<file path="src/rtl/dma_cmd_gen.sv">
// dma_cmd_gen: splits one (base, length) request into MAX_CHUNK-sized MM2S commands, one per completion interrupt.
// Optional per-command watchdog enabled by defining DMA_CMD_TIMEOUT_EN.
module dma_cmd_gen #(
    parameter logic [31:0] MAX_CHUNK      = 32'h0000_4000,
    parameter logic [31:0] TIMEOUT_CYCLES = 32'd1_000_000
) (
    input  logic        clk,
    input  logic        rst,
    input  logic        start,
    input  logic [31:0] base_addr,
    input  logic [31:0] total_bytes,
    input  logic        introut,
    output logic [63:0] DMA_CMD,
    output logic        DMA_Valid,
    output logic        busy,
    output logic        done,
    output logic [15:0] cmd_count,
    output logic        timeout_err
);
    typedef enum logic [1:0] {IDLE, ISSUE, WAIT, DONE} state_t;
    state_t state, state_nx;
    logic [31:0] addr, remain, addr_nx, remain_nx, chunk, chunk_nx;
    logic introut_d, rise, accept, tmo;
    assign rise     = introut & ~introut_d;
    assign accept   = (state == IDLE) && start;
    assign chunk    = (remain > MAX_CHUNK) ? MAX_CHUNK : remain;
    assign chunk_nx = (remain_nx > MAX_CHUNK) ? MAX_CHUNK : remain_nx;
`ifdef DMA_CMD_TIMEOUT_EN
    logic [31:0] tcnt;
    assign tmo = (state == WAIT) && !rise && (tcnt == TIMEOUT_CYCLES - 32'd1);
    always_ff @(posedge clk or negedge rst) begin
        if (!rst) begin
            tcnt        <= 32'd0;
            timeout_err <= 1'b0;
        end else begin
            tcnt        <= (state == WAIT) ? tcnt + 32'd1 : 32'd0;
            timeout_err <= accept ? 1'b0 : (timeout_err | tmo);
        end
    end
`else
    assign tmo         = 1'b0;
    assign timeout_err = 1'b0;
`endif
    always_comb begin
        state_nx  = state;
        addr_nx   = addr;
        remain_nx = remain;
        case (state)
            IDLE: if (start) begin
                addr_nx   = base_addr;
                remain_nx = {total_bytes[31:4], 4'b0};
                state_nx  = (remain_nx == 32'd0) ? DONE : ISSUE;
            end
            ISSUE: state_nx = WAIT;
            WAIT: if (rise) begin
                addr_nx   = addr + chunk;
                remain_nx = remain - chunk;
                state_nx  = (remain_nx != 32'd0) ? ISSUE : DONE;
            end else if (tmo) begin
                state_nx = DONE;
            end
            default: state_nx = IDLE;
        endcase
    end
    // Strobes are registered on state entry, so they coincide with the ISSUE/DONE cycle.
    always_ff @(posedge clk or negedge rst) begin
        if (!rst) begin
            state     <= IDLE;
            addr      <= 32'd0;
            remain    <= 32'd0;
            introut_d <= 1'b0;
            DMA_CMD   <= 64'd0;
            DMA_Valid <= 1'b0;
            busy      <= 1'b0;
            done      <= 1'b0;
            cmd_count <= 16'd0;
        end else begin
            state     <= state_nx;
            addr      <= addr_nx;
            remain    <= remain_nx;
            introut_d <= introut;
            DMA_Valid <= state_nx == ISSUE;
            done      <= state_nx == DONE;
            busy      <= state_nx != IDLE;
            if (state_nx == ISSUE) DMA_CMD <= {addr_nx, chunk_nx};
            if (accept) cmd_count <= {15'd0, state_nx == ISSUE};
            else if (state_nx == ISSUE) cmd_count <= cmd_count + 16'd1;
        end
    end
endmodule

</file>
<file path="config.mk">
export PLATFORM = ihp-sg13g2
export DESIGN_NAME = dma_cmd_gen
export DESIGN_NICKNAME = d
export VERILOG_FILES = /design/src/rtl/dma_cmd_gen.sv
export SDC_FILE = /design/constraint.sdc
export NUM_CORES = 1
export LEC_CHECK = 0
export BUFFER_PORTS_ARGS = -buffer_cell sg13g2_buf_2
export CORE_MARGIN = 22
export CORE_UTILIZATION = 55
export CTS_CLUSTER_DIAMETER = 50
export DETAILED_ROUTE_END_ITERATION = 8
export PLACE_DENSITY = 0.8
export SLEW_MARGIN = 40
export SYNTH_ARGS = -nofsm -noshare
export SYNTH_HDL_FRONTEND = slang
export SYNTH_SLANG_ARGS = --single-unit
</file>
<file path="constraint.sdc">
create_clock -name clk -period 2.4 [get_ports clk]
set_input_delay 0.36 -clock clk [delete_from_list [all_inputs] [get_ports clk]]
set_output_delay 0.36 -clock clk [all_outputs]
set_load 0.01 [all_outputs]
</file>
<file path="ihp-sg13g2_excerpts/config.mk">
# Excerpt of ihp-sg13g2/config.mk
# A value set with ?= is a default, which the design's own settings replace.
export DONT_USE_CELLS += \
sg13g2_lgcp_1 \
sg13g2_sighold \
sg13g2_slgcp_1 \
sg13g2_dfrbp_2
export IO_PLACER_V ?= Metal2
export IO_PLACER_H ?= Metal3
export MIN_ROUTING_LAYER    ?= Metal2
export MAX_ROUTING_LAYER    ?= Metal5
</file>
<file path="ihp-sg13g2_excerpts/tech.lef">
# Excerpt of ihp-sg13g2/lef/sg13g2_tech.lef
LAYER Metal1
  TYPE ROUTING ;
  DIRECTION HORIZONTAL ;
  PITCH 0.42 ;
  WIDTH 0.16 ;
END Metal1
LAYER Metal2
  TYPE ROUTING ;
  DIRECTION VERTICAL ;
  PITCH 0.48 ;
  WIDTH 0.20 ;
END Metal2
LAYER Metal3
  TYPE ROUTING ;
  DIRECTION HORIZONTAL ;
  PITCH 0.42 ;
  WIDTH 0.20 ;
END Metal3
LAYER Metal4
  TYPE ROUTING ;
  DIRECTION VERTICAL ;
  PITCH 0.48 ;
  WIDTH 0.20 ;
END Metal4
LAYER Metal5
  TYPE ROUTING ;
  DIRECTION HORIZONTAL ;
  PITCH 0.42 ;
  WIDTH 0.20 ;
END Metal5
# Excerpt of ihp-sg13g2/lef/sg13g2_stdcell.lef
SITE CoreSite
  CLASS CORE ;
  SIZE 0.48 BY 3.78 ;
END CoreSite
</file>
<file path="ihp-sg13g2_excerpts/setRC.tcl">
# Excerpt of ihp-sg13g2/setRC.tcl
# Resistance in kohm and capacitance in pF, per um of wire. Final timing uses extracted values instead.
set_layer_rc -layer Metal2 -resistance 2.53519E-03 -capacitance 1.69121E-04
set_layer_rc -layer Metal3 -resistance 1.54329E-03 -capacitance 1.82832E-04
set_layer_rc -layer Metal4 -resistance 6.31424E-04 -capacitance 1.66454E-04
set_layer_rc -layer Metal5 -resistance 6.84051E-04 -capacitance 8.57431E-05
set_wire_rc -signal -resistance 2.07259E-03 -capacitance 1.73072E-04
set_wire_rc -clock -resistance 2.48603E-03 -capacitance 1.44812E-04
</file>
<file path="ihp-sg13g2_excerpts/cells.lib">
/* Parts of the Liberty data used for synthesis and timing (excerpt, values as in the source). It
   holds, for a selection of cell families, the type with the most total area after synthesis (run
   1). Some cells of the worst setup path after synthesis (run 1) are included. Some of that path's
   arcs have their delay table, with only the index points near the path's slews and loads. The
   other tables are samples, cut to their first index points. Everything else is left out. */
/* ihp-sg13g2/lib/sg13g2_stdcell_typ_1p20V_25C.lib */
library (sg13g2_stdcell_typ_1p20V_25C) {
  delay_model : table_lookup;
  capacitive_load_unit (1,pf);
  leakage_power_unit : "1pW";
  time_unit : "1ns";
  voltage_unit : "1V";
  nom_temperature : 25;
  nom_voltage : 1.2;
  operating_conditions (sg13g2_stdcell_typ_1p20V_25C) {
    process : 1;
    temperature : 25;
    voltage : 1.2;
  }
  power_lut_template (POWER_7x7ds1) {
    variable_1 : input_transition_time;
    variable_2 : total_output_net_capacitance;
  }
  lu_table_template (TIMING_DELAY_7x7ds1) {
    variable_1 : input_net_transition;
    variable_2 : total_output_net_capacitance;
  }
  power_lut_template (passive_POWER_7x1ds1) {
    variable_1 : input_transition_time;
  }
  cell (sg13g2_and4_1) {
    area : 14.5152;
    pin (X) {
      direction : "output";
      function : "(A*B*C*D)";
      timing () {
        related_pin : "D";
        timing_sense : positive_unate;
        timing_type : combinational;
        cell_rise (TIMING_DELAY_7x7ds1) {
          index_1 ("0.0186, 0.0966, 0.174");
          index_2 ("0.001, 0.0234, 0.039");
          values ( \
            "0.139669, 0.222515, 0.268042", \
            "0.167619, 0.250848, 0.296248", \
            "0.188147, 0.272422, 0.317811" \
          );
        }
      }
    }
    pin (A) {
      direction : "input";
      capacitance : 0.00236977;
    }
    pin (B) {
      direction : "input";
      capacitance : 0.00249579;
    }
    pin (C) {
      direction : "input";
      capacitance : 0.00249119;
    }
    pin (D) {
      direction : "input";
      capacitance : 0.00249915;
    }
  }
  cell (sg13g2_buf_4) {
    area : 14.5152;
    pin (X) {
      direction : "output";
      function : "A";
      timing () {
        related_pin : "A";
        timing_sense : positive_unate;
        timing_type : combinational;
        cell_fall (TIMING_DELAY_7x7ds1) {
          index_1 ("0.0186, 0.0966");
          index_2 ("0.001, 0.0936");
          values ( \
            "0.0624446, 0.126646", \
            "0.0998451, 0.165055" \
          );
        }
      }
    }
    pin (A) {
      direction : "input";
      capacitance : 0.00370215;
    }
  }
  cell (sg13g2_dfrbpq_1) {
    area : 48.9888;
    cell_leakage_power : 510.516;
    pin (Q) {
      direction : "output";
      function : "IQ";
    }
    pin (CLK) {
      direction : "input";
      capacitance : 0.00276968;
      internal_power () {
        rise_power (passive_POWER_7x1ds1) {
          index_1 ("0.0186, 0.0966");
          values ( \
            "0.0110468, 0.0106605" \
          );
        }
      }
    }
    pin (D) {
      direction : "input";
      capacitance : 0.00141962;
    }
    pin (RESET_B) {
      direction : "input";
      capacitance : 0.00508666;
    }
    ff (IQ,IQN) {
      clear : "RESET_B'";
      clocked_on : "CLK";
      next_state : "D";
    }
  }
  cell (sg13g2_nand2_1) {
    area : 7.2576;
    cell_leakage_power : 81.2456;
    pin (Y) {
      direction : "output";
      function : "!(A*B)";
    }
    pin (A) {
      direction : "input";
      capacitance : 0.00288593;
    }
    pin (B) {
      direction : "input";
      capacitance : 0.00297812;
    }
  }
  cell (sg13g2_nand3b_1) {
    area : 12.7008;
    pin (Y) {
      direction : "output";
      function : "!(!A_N*B*C)";
      timing () {
        related_pin : "C";
        timing_sense : negative_unate;
        timing_type : combinational;
        cell_fall (TIMING_DELAY_7x7ds1) {
          index_1 ("0.0186, 0.0966, 0.174");
          index_2 ("0.001, 0.0234");
          values ( \
            "0.0602347, 0.196311", \
            "0.0852217, 0.226951", \
            "0.10193, 0.253028" \
          );
        }
      }
    }
    pin (A_N) {
      direction : "input";
      capacitance : 0.00222256;
    }
    pin (B) {
      direction : "input";
      capacitance : 0.00297309;
    }
    pin (C) {
      direction : "input";
      capacitance : 0.00298984;
    }
  }
  cell (sg13g2_nor4_1) {
    area : 10.8864;
    pin (Y) {
      direction : "output";
      function : "!(A+B+C+D)";
      timing () {
        related_pin : "B";
        timing_sense : negative_unate;
        timing_type : combinational;
        cell_rise (TIMING_DELAY_7x7ds1) {
          index_1 ("0.0186, 0.0966");
          index_2 ("0.001, 0.0234");
          values ( \
            "0.110973, 0.377816", \
            "0.136035, 0.404107" \
          );
        }
      }
    }
    pin (A) {
      direction : "input";
      capacitance : 0.00298675;
    }
    pin (B) {
      direction : "input";
      capacitance : 0.003003;
    }
    pin (C) {
      direction : "input";
      capacitance : 0.00297233;
    }
    pin (D) {
      direction : "input";
      capacitance : 0.00283259;
    }
  }
  cell (sg13g2_o21ai_1) {
    area : 9.072;
    cell_leakage_power : 126.64;
    pin (Y) {
      direction : "output";
      function : "!((A1+A2)*B1)";
      internal_power () {
        related_pin : "B1";
        rise_power (POWER_7x7ds1) {
          index_1 ("0.0186, 0.0966");
          index_2 ("0.001, 0.0234");
          values ( \
            "0.00172614, 0.00224959", \
            "0.00156982, 0.00200902" \
          );
        }
      }
    }
    pin (A1) {
      direction : "input";
      capacitance : 0.00337155;
    }
    pin (A2) {
      direction : "input";
      capacitance : 0.0033406;
    }
    pin (B1) {
      direction : "input";
      capacitance : 0.00320963;
    }
  }
}
</file>
# [Yosys cells after proc, flatten, opt, wreduce, memory -nomap -nowiden]
# Cells that the tools add are included.
[classes] div=0 muxes=15 shift=0 eq_ne=4 magnitude_cmp=2 n_addsub=3 bitwise=2 n_reduce_logical=6 n_mul=0
[op_table] op="$mux 32" n=6
[op_table] op="$pmux 32 s2" n=2
[op_table] op="$gt 32x15->1 const B" n=2
[op_table] op="$add 32x32->32" n=1
[op_table] op="$mux 16" n=2
[op_table] op="$reduce_bool 32->1" n=1
[op_table] op="$sub 32x32->32" n=1
[op_table] op="$logic_not 28->1" n=1
[op_table] op="$add 16x1->16 const B" n=1
[op_table] op="$mux 2" n=4
[op_table] op="$pmux 2 s3" n=1
[op_table] op="$eq 2x1->1 const B" n=2
[op_table] op="$eq 2x2->1 const B" n=2
[op_table] op="$reduce_bool 2->1" n=2
[op_table] op="$logic_not 2->1" n=1
[op_table] op="$and 1x1->1" n=1
[op_table] op="$logic_and 1x1->1" n=1
[op_table] op="$not 1->1" n=1
[totals] inputBits=68 wordCells=41 n_memories=0 register_bits=150 mem_bits_ro=0 ramBits=0 latchBits=0

# [Logic depth before layout (Yosys ltp)]
# Gate-level depths: netlist (run 1).
[depth] word_depth=10 ltp_mapped=15 ltp_nobuf=10

# [Worst setup path before layout (run 1)]
# OpenSTA, ideal clock, no wires.
[synth_path] path_kind="input to register" startpoint="in introut" endpoint="reg DMA_CMD[0]" path_buffers=3 setup_ns=0.128 t_arrival_ns=1.921 path_stages=13 path_slack_ns=0.351 path_cell_list="nor2b_1 -> buf_1 -> nand3b_1 -> buf_1 -> o21ai_1 -> a21oi_1 -> nor4_1 -> and4_1 -> nand4_1 -> or4_1 -> buf_4 -> nand2b_2 -> o21ai_1"
[synth_via] elab_chain_cells=5 word_cells_on_any_way=8
[synth_lines] element="from (decl)" line_no="12" rtl="input logic introut,"
[synth_lines] element="$and 1x1->1 *" line_no="24" rtl="assign rise = introut & ~introut_d;"
[synth_lines] element="$mux 32" line_no="55" rtl="WAIT: if (rise) begin"
[synth_lines] element="$pmux 32 s2" line_no="48" rtl="case (state)"
[synth_lines] element="$gt 32x15->1" line_no="27" rtl="assign chunk_nx = (remain_nx > MAX_CHUNK) ? MAX_CHUNK : remain_nx;"
[synth_lines] element="$mux 32" line_no="27"
[synth_lines] element="to (signal assigned)" line_no="85" rtl="if (state_nx == ISSUE) DMA_CMD <= {addr_nx, chunk_nx};"
[synth_lines] element="to (decl)" line_no="13" rtl="output logic [63:0] DMA_CMD,"
# Every way passes the cells marked *; elsewhere a longest branch is shown, timed or not.
# A chain may end at the register's enable or synchronous reset.

# [Worst setup path after layout (run 1)]
[layout_path] startpoint="reg remain[19]" endpoint="reg DMA_CMD[2]"
[layout_via] word_cells_on_any_way=13
[layout_lines] element="from (decl)" line_no="22" rtl="logic [31:0] addr, remain, addr_nx, remain_nx, chunk, chunk_nx;"
[layout_lines] element="from (signal assigned)" line_no="80" rtl="remain <= remain_nx;"
[layout_lines] element="$gt 32x15->1" line_no="26" rtl="assign chunk = (remain > MAX_CHUNK) ? MAX_CHUNK : remain;"
[layout_lines] element="$mux 32" line_no="26"
[layout_lines] element="$sub 32x32->32" line_no="57" rtl="remain_nx = remain - chunk;"
[layout_lines] element="$mux 32" line_no="55"
[layout_lines] element="$pmux 32 s2" line_no="48"
[layout_lines] element="named net remain_nx[15]" line_no="22"
[layout_lines] element="$gt 32x15->1" line_no="27"
[layout_lines] element="$mux 32" line_no="27"
# The timed path passes the listed nets, and every way through them passes these cells.

# [The excerpt's cells in the synthesized netlist (run 1)]
[synth_cell_usage] cell_type="dfrbpq_1" n=133 area_um2=6515.5
[synth_cell_usage] cell_type="o21ai_1" n=83 area_um2=753.0
[synth_cell_usage] cell_type="nand2_1" n=76 area_um2=551.6
[synth_cell_usage] cell_type="nor4_1" n=22 area_um2=239.5
[synth_cell_usage] cell_type="and4_1" n=9 area_um2=130.6
[synth_cell_usage] cell_type="buf_4" n=8 area_um2=116.1
[synth_cell_usage] cell_type="nand3b_1" n=7 area_um2=88.9
[synth_cell_usage] cell_type="types not in the excerpt (33)" n=584 area_um2=5761.2
[synth_cell_usage] cell_type="total" n=922 area_um2=14156.4

# [Worst setup path after synthesis (run 1), arc by arc]
# OpenSTA, ideal clock, no wires.
[synth_launch] path_kind="input to register" input_arrival_ns=0.3600
[synth_path_arcs] cell_type="nor2b_1" pins="B_N->Y" edge_in_out="rise->rise" in_slew_ns=0.0000 fanout=1 output_load_pF=0.0023 cell_delay_ns=0.0715
[synth_path_arcs] cell_type="buf_1" pins="A->X" edge_in_out="rise->rise" in_slew_ns=0.0396 fanout=8 output_load_pF=0.0244 cell_delay_ns=0.1272
[synth_path_arcs] cell_type="nand3b_1" pins="C->Y" edge_in_out="rise->fall" in_slew_ns=0.1077 fanout=1 output_load_pF=0.0022 cell_delay_ns=0.0955
[synth_path_arcs] cell_type="buf_1" pins="A->X" edge_in_out="fall->fall" in_slew_ns=0.0637 fanout=7 output_load_pF=0.0185 cell_delay_ns=0.1155
[synth_path_arcs] cell_type="o21ai_1" pins="A2->Y" edge_in_out="fall->rise" in_slew_ns=0.0661 fanout=1 output_load_pF=0.0031 cell_delay_ns=0.0915
[synth_path_arcs] cell_type="a21oi_1" pins="A2->Y" edge_in_out="rise->fall" in_slew_ns=0.0740 fanout=2 output_load_pF=0.0055 cell_delay_ns=0.0844
[synth_path_arcs] cell_type="nor4_1" pins="B->Y" edge_in_out="fall->rise" in_slew_ns=0.0864 fanout=1 output_load_pF=0.0026 cell_delay_ns=0.1513
[synth_path_arcs] cell_type="and4_1" pins="D->X" edge_in_out="rise->rise" in_slew_ns=0.1089 fanout=1 output_load_pF=0.0031 cell_delay_ns=0.1788
[synth_path_arcs] cell_type="nand4_1" pins="D->Y" edge_in_out="rise->fall" in_slew_ns=0.0412 fanout=2 output_load_pF=0.0055 cell_delay_ns=0.1266
[synth_path_arcs] cell_type="or4_1" pins="B->X" edge_in_out="fall->fall" in_slew_ns=0.1150 fanout=1 output_load_pF=0.0036 cell_delay_ns=0.2225
[synth_path_arcs] cell_type="buf_4" pins="A->X" edge_in_out="fall->fall" in_slew_ns=0.0441 fanout=10 output_load_pF=0.0306 cell_delay_ns=0.0953
[synth_path_arcs] cell_type="nand2b_2" pins="A_N->Y" edge_in_out="fall->fall" in_slew_ns=0.0386 fanout=4 output_load_pF=0.0126 cell_delay_ns=0.1204
[synth_path_arcs] cell_type="o21ai_1" pins="A2->Y" edge_in_out="fall->rise" in_slew_ns=0.0690 fanout=1 output_load_pF=0.0014 cell_delay_ns=0.0804
[synth_path_end] t_arrival_ns=1.9208 required_ns=2.2717 path_slack_ns=0.3509

==> flow_metrics.env, run 1 <==
export IMPL_status="finished, violations left"
export IMPL_violations="fanout limit"
export IMPL_vias_per_cell=6.51
export IMPL_cp_arrival_ps=2580
export IMPL_die_h_um=204
export IMPL_cp_start_kind="register"
export IMPL_timing_rr_start="remain[19]$_DFF_PN0_"
export IMPL_clkTransAtPathRegs_ps=20
export IMPL_worstPathRequired_ps=2630
export IMPL_post_route_period_util_pct=97.6
export IMPL_ys_warn_count=1
export IMPL_finalPower_mw=10.3
export IMPL_irDropWorstVdd_mv=13.6
export IMPL_grt_pass1_wl_um=50400
export IMPL_cts_root_buffer="buf_8"
export IMPL_cts_buffers=49
export IMPL_routedLengthmetal2_um=16700
export IMPL_pwr_density_cell_nw_per_um2=602
export IMPL_syn_inst=922
export IMPL_grt_max_degree=17
export IMPL_grt_pass1_vias=7390
export IMPL_drive_above_1_share_pct=18.8
export IMPL_hp_class="input pin to register"
export IMPL_multi_input_area_um2=6540
export IMPL_clock_skew_ps=16.8
export IMPL_synth_flop_cell="dfrbpq_1"
export IMPL_drc=0
export IMPL_cts_sinks=133
export IMPL_io_buffers=129
export IMPL_wl_metal4_um=1590
export IMPL_critPathMaxFanout=5
export IMPL_grt_overflow_total=0
export IMPL_dp_hpwl_um=26900
export IMPL_comb_power_share_pct=29.0
export IMPL_relSlewSlack_pct=85.6
export IMPL_maxSlewViolCount=0
export IMPL_nNetsFinal=1210
export IMPL_route_detailed_wl_per_inst_um=29.3
export IMPL_worst_pin_slew_ps=362
export IMPL_dp_slack_ps=63.5
export IMPL_initial_core_util_pct=55.6
export IMPL_switching_share_pct=29.4
export IMPL_dieArea_um2=41800
export IMPL_crit_type="register to register"
export IMPL_dr_pass1_iters=5
export IMPL_power_share_clock_pct=27.0
export IMPL_final_hold_violation_count=0
export IMPL_routed_wirelength_um=33600
export IMPL_gp_congestion=0.553
export IMPL_max_freq_mhz=427
export IMPL_p_int_mw=7.29
export IMPL_rows=42
export IMPL_p_switching_mw=3.04
export IMPL_cts_tree="built"
export IMPL_vias=7453
export IMPL_wl_metal3_um=15300
export IMPL_synth_seq_cells=133
export IMPL_layout_common_cells="buf_2 (139), dfrbpq_1 (133), buf_1 (99)"
export IMPL_netlist_area_um2=14200
export IMPL_fillers=1204
export IMPL_finalSetupViolations=0
export IMPL_worstHoldStart="introut"
export IMPL_p_seq_share_pct=44.1
export IMPL_num_antenna_cells=0
export IMPL_leakage_nw=642
export IMPL_io_pins=152
export IMPL_core_um2=25500
export IMPL_startpoint="remain[19]$_DFF_PN0_"
export IMPL_htreeDepth=5
export IMPL_ant_nets=0
export IMPL_syn_area_per_cell_um2=15.4
export IMPL_tapCellCount=0
export IMPL_post_route_min_period_ps=2340
export IMPL_clk_latency_ps=370
export IMPL_grt_use_total_pct=10.5
export IMPL_cp_end_kind="register"
export IMPL_syn_to_final_growth_pct=21.2
export IMPL_first_iter_violations=475
export IMPL_synth_distinct_cells=40
export IMPL_clockBufferDepth=3
export IMPL_die_w_um=204
export IMPL_regArea_um2=6520
export IMPL_worst_slack_ps=57.1
export IMPL_final_common_cell="buf_2"
export IMPL_drv_cap=0
export IMPL_drv_fanout=1
export IMPL_synth_seq_area_share_pct=46.0
export IMPL_antenna_found_initial=0
worst max-delay path: stages (launching register included):
cell and delay [ps]:
dfrbpq_1 220, nor4_2 250, nand3_1 160, buf_1 140, o21ai_1 160, nand3_1 140
nor4_1 180, and4_1 190, nand4_1 170, or4_1 320, nand2b_2 180, o21ai_1 110
sequential cells by signal (all words and copies together) (netlist names):
signal,flops
introut_d,1
cmd_count,16
DMA_CMD,47
done,1
busy,1
addr,32
state,2
DMA_Valid,1
remain,32
repair_timing:
item | in CTS | in global routing
hold buffers | 0 | 0
gates resized for setup | 0 | 1
setup buffers | 0 | 7
setup endpoints to repair | 0 | 12
hold endpoints to repair | 0 | 0
final timing paths:
path                                          end  slack, ps  cells past startpoint
setup / recovery           DMA_CMD[2]$_DFFE_PN0P_         60                     11
hold / removal                introut_d$_DFF_PN0_        100                      1
setup reg to reg           DMA_CMD[2]$_DFFE_PN0P_         60                     11
hold reg to reg            DMA_CMD[3]$_DFFE_PN0P_        280                      2
max in group asynchronous  DMA_CMD[4]$_DFFE_PN0P_       1430                      4
min in group asynchronous      addr[16]$_DFF_PN0_        240                      1
cell usage after synthesis (20+ instances only):
| library cell | n | area share (%) |
|---|---|---|
| a22oi_1 | 36 | 2.8 |
| dfrbpq_1 | 133 | 46 |
| nand2_1 | 76 | 3.9 |
| nor4_1 | 22 | 1.7 |
| mux2_1 | 27 | 3.5 |
| nor3_1 | 24 | 1.5 |
| a21oi_1 | 49 | 3.1 |
| nand3_1 | 36 | 2.3 |
| nand2b_1 | 20 | 1.3 |
| buf_1 | 69 | 3.5 |
| nor2_1 | 66 | 3.4 |
| nand4_1 | 23 | 1.8 |
| o21ai_1 | 83 | 5.3 |
| and2_1 | 27 | 1.7 |
| inv_1 | 59 | 2.3 |
final cells by class:
cell class                 count  area share (%)
inverter                      59            1.87
timing repair buffer         245            12.3
tie                           18           0.761
clock inverter                 5           0.159
multi-input combinational    636            38.1
clock buffer                  49            8.77
sequential                   133            38.0
cell families after synthesis:
kind of cell	count (synthesis)	share of synthesized area (%)
flops	133	46.0
mux	27	3.46
other cells	1	0.0513
compound gates	202	14.5
xor+xnor	31	3.18
simple gates	376	25.0
buf+inv	152	7.75
metrics by stage:
step	hold WS [ps]	area [um^2]	util, %	setup TNS [ps]	cells
final	95.4	17200	67.4	0	1145
after global routing	63.6	17200	67.4	-17.5	1145
after CTS	75.5	17100	67.1	0	1138
after detailed placement	276	15600	61.1	0	1084
after global placement	272	15600	61.1	0	1084
after floorplan	287	14300	-	0	939
power groups by stage:
stage | clock (mW) | combinational (mW) | sequential (mW)
final | 2.78 | 2.99 | 4.55
after global routing | 2.91 | 3.25 | 4.62
after CTS | 2.79 | 2.92 | 4.54
after detailed placement | 0 | 2.91 | 4.56
after global placement | 0 | 2.84 | 4.54
after floorplan | 0 | 2.04 | 4.37
layer usage:
| layer | global-route usage [%] | share of wire, % |
|---|---|---|
| Metal2 | 25.6 | 50 |
| Metal3 | 17.1 | 46 |
| Metal4 | 0.0851 | 4.7 |
| Metal5 | 0 | 0.057 |
(Power assumes the default switching activity.)
==> inputs of run 2 (changes only) <==
BUFFER_PORTS_ARGS = -buffer_cell sg13g2_buf_1   (was -buffer_cell sg13g2_buf_2)
CTS_CLUSTER_DIAMETER = not set   (was 50)
==> flow_metrics.env, run 2 (same netlist as run 1, synthesis figures left out) <==
export IMPL_cts_root_buffer="buf_8"
export IMPL_cp_arrival_ps=2590
export IMPL_post_route_min_period_ps=2350
export IMPL_first_iter_violations=443
export IMPL_dpl_instance_area_um2=15300
export IMPL_irDropWorstVdd_mv=36.1
export IMPL_layout_common_cells="buf_1 (233), dfrbpq_1 (133), o21ai_1 (83)"
export IMPL_cp_end_kind="register"
export IMPL_reg_top3="DMA_CMD (47), addr (32), remain (32)"
export IMPL_switching_share_pct=29.7
export IMPL_max_freq_mhz=425
export IMPL_initial_core_util_pct=55.6
export IMPL_power_share_clock_pct=27.4
export IMPL_cts_buffers=49
export IMPL_gp_congestion=0.555
export IMPL_hp_class="input pin to register"
export IMPL_route_detailed_wl_per_inst_um=29.3
export IMPL_whs_path_depth=1
export IMPL_largest_reg_flops=47
export IMPL_timing_rr_start="remain[14]$_DFF_PN0_"
export IMPL_drv_cap=0
export IMPL_cp_num_buf_inv=4
export IMPL_finalPower_mw=10.2
export IMPL_grt_overflow_total=0
export IMPL_rows=42
export IMPL_cp_cell_sequence="buf_1, or4_1, nor4_2, o21ai_1, buf_1, a21o_1, a221oi_1, and2_1, nand4_1, buf_2, or4_1, buf_1, nand2b_2, o21ai_1"
export IMPL_nNetsFinal=1217
export IMPL_largest_register="DMA_CMD"
export IMPL_dr_pass1_iters=4
export IMPL_vias=7517
export IMPL_status="finished, violations left"
export IMPL_tapCellCount=0
export IMPL_cp_common_cell="buf_1"
export IMPL_holdBufCountCts=0
export IMPL_post_route_period_util_pct=97.9
export IMPL_grt_use_total_pct=10.7
export IMPL_antenna_found_initial=0
export IMPL_hold_ws_ps=87.3
export IMPL_clk_latency_ps=380
export IMPL_p_int_mw=7.20
export IMPL_numPlacedInstances=1085
export IMPL_max_stage_delay_ps=290
export IMPL_design_area_um2=16900
export IMPL_reg2reg_slack_ps=50
export IMPL_critPathMaxFanout=8
export IMPL_final_common_cell="buf_1"
export IMPL_routed_wirelength_um=33700
export IMPL_worst_pin_slew_ps=471
export IMPL_cpMaxStageDelayCell="or4_1"
export IMPL_grt_pass1_vias=7560
export IMPL_comb_power_share_pct=28.2
export IMPL_p_seq_share_pct=44.4
export IMPL_finalSetupTns_ps=0
export IMPL_instances_no_fill=1152
export IMPL_final_hold_violation_count=0
export IMPL_worstHoldStart="introut"
export IMPL_pwr_density_cell_nw_per_um2=605
export IMPL_reg2reg_to="DMA_CMD[3]$_DFFE_PN0P_"
export IMPL_grt_pass1_wl_um=51600
export IMPL_cp_start_kind="register"
export IMPL_syn_to_final_growth_pct=19.7
export IMPL_num_antenna_cells=0
export IMPL_dp_hpwl_um=26300
export IMPL_drive_above_1_share_pct=7.90
export IMPL_grt_max_degree=17
export IMPL_core_um2=25500
export IMPL_cpLargestDelayFamily="simple AND/OR/NAND/NOR gates"
export IMPL_relSlewSlack_pct=81.2
export IMPL_clkTransAtPathRegs_ps=20
export IMPL_dieArea_um2=41800
export IMPL_drc=0
export IMPL_cts_tree="built"
export IMPL_ant_nets=0
export IMPL_io_buffers=129
export IMPL_htreeDepth=5
export IMPL_drv_fanout=1
export IMPL_die_w_um=204
export IMPL_die_h_um=204
export IMPL_clock_skew_ps=23.8
export IMPL_clockBufferDepth=3
export IMPL_vias_per_cell=6.53
export IMPL_cts_sinks=133
export IMPL_violations="fanout limit"
export IMPL_holdPathEnd="introut_d$_DFF_PN0_"
export IMPL_leakage_nw=636
export IMPL_crit_type="register to register"
export IMPL_finalSetupViolations=0
export IMPL_maxSlewViolCount=0
export IMPL_r2r_cells=14
export IMPL_worstPathRequired_ps=2640
export IMPL_p_switching_mw=3.05
export IMPL_io_pins=152
-- run 2: changes by cell type in the layout (fill, tap and decap cells not counted), sizes merged --
cell / change
buf: +7
-- run 2: how the worst max path moves through the flow --
| stage | from | to | cells past startpoint |
|---|---|---|---|
| after floorplan | introut | DMA_CMD[0]$_DFFE_PN0P_ | 13 |
| after global placement | total_bytes[8] | DMA_CMD[1]$_DFFE_PN0P_ | 11 |
| after detailed placement | introut | DMA_CMD[11]$_DFFE_PN0P_ | 12 |
| after CTS | remain[26]$_DFF_PN0_ | DMA_CMD[12]$_DFFE_PN0P_ | 13 |
| after global routing | remain[27]$_DFF_PN0_ | DMA_CMD[3]$_DFFE_PN0P_ | 13 |
| final | remain[14]$_DFF_PN0_ | DMA_CMD[3]$_DFFE_PN0P_ | 14 |
-- run 2: repair_timing --
item,CTS,global route
pin swaps,2,9
resized for setup,0,5
endpoints found under the setup margin,8,20
setup buffers,3,10
-- run 2: power by group through the flow --
stage	clock [mW]	combinational (mW)	sequential [mW]
after floorplan	0	2.04	4.37
after global placement	0	2.73	4.53
after detailed placement	0	2.80	4.55
after CTS	2.82	2.82	4.54
after global routing	2.94	3.19	4.61
final	2.81	2.89	4.55
-- run 2: metrics by stage --
step / utilization, % / worst slack [ps]
after floorplan: - / 351
after global placement: 60.0 / 44.9
after detailed placement: 60.0 / -78.1
after CTS: 66.1 / 9.55
after global routing: 66.6 / -28.9
final: 66.6 / 49.8
-- run 2: routing by layer --
layer / up-vias / GRT usage [%] / share of wire, % / wire length (um)
Metal1: 3741 / - / - / -
Metal2: 3510 / 26.8 / 51 / 17200
Metal3: 261 / 16.8 / 44 / 14900
Metal4: 5 / 0.308 / 4.9 / 1670
Metal5: - / 0 / 0.071 / 24
-- run 2: cell type report --
class	instances	area, um^2
fillers	1259	8510
multi-input cells	636	6570
flip-flops and latches	133	6520
repair buffers	252	1880
clock buffers	49	1500
inverters	59	321
tie cells	18	131
clock inverters	5	27.2
==> inputs of run 3 (changes only) <==
CORE_ASPECT_RATIO = 1.75   (was not set)
==> flow_metrics.env, run 3 (same netlist as run 1, synthesis figures left out) <==
export IMPL_status="finished, violations left"
export IMPL_violations="fanout limit"
export IMPL_die_h_um=256
export IMPL_num_antenna_cells=0
export IMPL_tapCellCount=0
export IMPL_cts_sinks=133
export IMPL_drv_fanout=1
export IMPL_vias_per_cell=6.66
export IMPL_clk_latency_ps=370
export IMPL_grt_pass1_vias=7485
export IMPL_dp_slack_ps=85.0
export IMPL_routedLengthmetal2_um=17600
export IMPL_drc=0
export IMPL_dpl_instance_area_um2=15500
export IMPL_holdBufCountCts=0
export IMPL_die_w_um=165
export IMPL_core_um2=25100
export IMPL_reg_top3="DMA_CMD (47), addr (32), remain (32)"
export IMPL_leakage_nw=608
export IMPL_reg2reg_slack_ps=100
export IMPL_ant_nets=0
export IMPL_dp_hpwl_um=27800
export IMPL_dieArea_um2=42400
export IMPL_largest_reg_flops=47
export IMPL_wl_metal4_um=3500
export IMPL_cp_cell_sequence="nor4_2, nand2_2, buf_1, o21ai_1, nor2_1, a221oi_1, and4_1, nand4_1, buf_4, or4_1, buf_4, buf_8, o21ai_1"
export IMPL_instances_no_fill=1167
export IMPL_finalSetupViolations=0
export IMPL_gp_congestion=0.577
export IMPL_final_hold_violation_count=0
export IMPL_r2r_cells=13
export IMPL_numPlacedInstances=1107
export IMPL_htreeDepth=5
export IMPL_finalPower_mw=10.3
export IMPL_design_area_um2=17100
export IMPL_worst_slack_ps=98.2
export IMPL_final_common_cell="buf_1"
export IMPL_post_route_min_period_ps=2300
export IMPL_cpMaxStageDelayCell="nor4_2"
export IMPL_rsz0062_at_grt="false"
export IMPL_crit_type="register to register"
export IMPL_cts_buffers=49
export IMPL_maxSlewViolCount=0
export IMPL_worstPathRequired_ps=2630
export IMPL_max_stage_delay_ps=290
export IMPL_whs_path_depth=1
export IMPL_syn_to_final_growth_pct=20.8
export IMPL_holdPathEnd="introut_d$_DFF_PN0_"
export IMPL_cp_arrival_ps=2540
export IMPL_relSlewSlack_pct=82.6
export IMPL_dr_pass1_iters=5
export IMPL_drive_above_1_share_pct=8.05
export IMPL_io_buffers=129
export IMPL_worstHoldStart="introut"
export IMPL_first_iter_violations=664
export IMPL_layout_common_cells="buf_1 (245), dfrbpq_1 (133), o21ai_1 (83)"
export IMPL_rows=55
export IMPL_reg2reg_to="DMA_CMD[7]$_DFFE_PN0P_"
export IMPL_vias=7777
export IMPL_grt_pass1_wl_um=53400
export IMPL_cp_start_kind="register"
export IMPL_grt_max_degree=17
export IMPL_hold_ws_ps=101
export IMPL_routed_wirelength_um=35400
export IMPL_max_freq_mhz=434
export IMPL_regArea_um2=6520
export IMPL_multi_input_area_um2=6570
export IMPL_clock_skew_ps=15.5
export IMPL_cp_end_kind="register"
export IMPL_initial_core_util_pct=56.3
export IMPL_irDropWorstVdd_mv=10.7
export IMPL_cts_root_buffer="buf_8"
export IMPL_critPathMaxFanout=7
export IMPL_final_util_pct=68.0
export IMPL_worst_pin_slew_ps=437
export IMPL_grt_overflow_total=0
export IMPL_hp_class="input pin to register"
export IMPL_fillers=1237
export IMPL_largest_register="DMA_CMD"
export IMPL_drv_cap=0
export IMPL_clkTransAtPathRegs_ps=30
export IMPL_nNetsFinal=1232
export IMPL_finalSetupTns_ps=0
export IMPL_pwr_density_cell_nw_per_um2=602
export IMPL_route_detailed_wl_per_inst_um=30.4
export IMPL_io_pins=152
export IMPL_clockBufferDepth=3
export IMPL_timing_rr_start="remain[28]$_DFF_PN0_"
export IMPL_antenna_found_initial=0
export IMPL_grt_use_total_pct=11.4
export IMPL_wl_metal3_um=14300
export IMPL_post_route_period_util_pct=95.9
export IMPL_cts_tree="built"
-- run 3: changes by cell type in the layout (fill, tap and decap cells not counted), sizes merged --
cell	previous run	this run
buf	301	316
-- run 3: final cells by class --
class	count	area share, %
Clock buffer	49	8.79
Clock inverter	5	0.159
Inverter	59	1.88
Multi-Input combinational cell	636	38.4
Sequential cell	133	38.1
Tie cell	18	0.764
Timing Repair Buffer	267	11.9
-- run 3: worst max-delay path by stage --
| stage | endpoint | slack [ps] | startpoint |
|---|---|---|---|
| 4_1_cts | DMA_CMD[7]$_DFFE_PN0P_ | 90 | remain[14]$_DFF_PN0_ |
| 6_report | DMA_CMD[7]$_DFFE_PN0P_ | 100 | remain[28]$_DFF_PN0_ |
| 3_5_place_dp | DMA_CMD[12]$_DFFE_PN0P_ | 90 | introut |
| 3_3_place_gp | DMA_CMD[12]$_DFFE_PN0P_ | 110 | introut |
| 2_1_floorplan | DMA_CMD[0]$_DFFE_PN0P_ | 350 | introut |
| 5_1_grt | DMA_CMD[61]$_DFFE_PN0P_ | 4 | remain[0]$_DFF_PN0_ |
-- run 3: layer usage --
| layer | global-route usage, % | vias up | part of all wire, % |
|---|---|---|---|
| Metal1 | - | 3780 | - |
| Metal2 | 29.3 | 3517 | 50 |
| Metal3 | 16.0 | 472 | 40 |
| Metal4 | 1.68 | 8 | 9.9 |
| Metal5 | 0 | - | 0.15 |
-- run 3: timing repair --
action | CTS | global route
setup endpoints to repair | 0 | 21
gates resized for setup | 0 | 4
setup buffers | 0 | 6
-- run 3: report_power, final --
| group | total, mW | switching [mW] | internal (mW) |
|---|---|---|---|
| clock network | 2.81 | 0.831 | 1.98 |
| logic | 2.98 | 1.82 | 1.16 |
| registers | 4.51 | 0.437 | 4.07 |
-- run 3: critical path, delay by kind of cell, from the launching register on --
family | cells | cell delay (ps)
AO/OA/AOI/OAI | 3 | 440
buffers and inverters | 4 | 450
flip-flops | 1 | 210
AND/OR/NAND/NOR | 6 | 1080
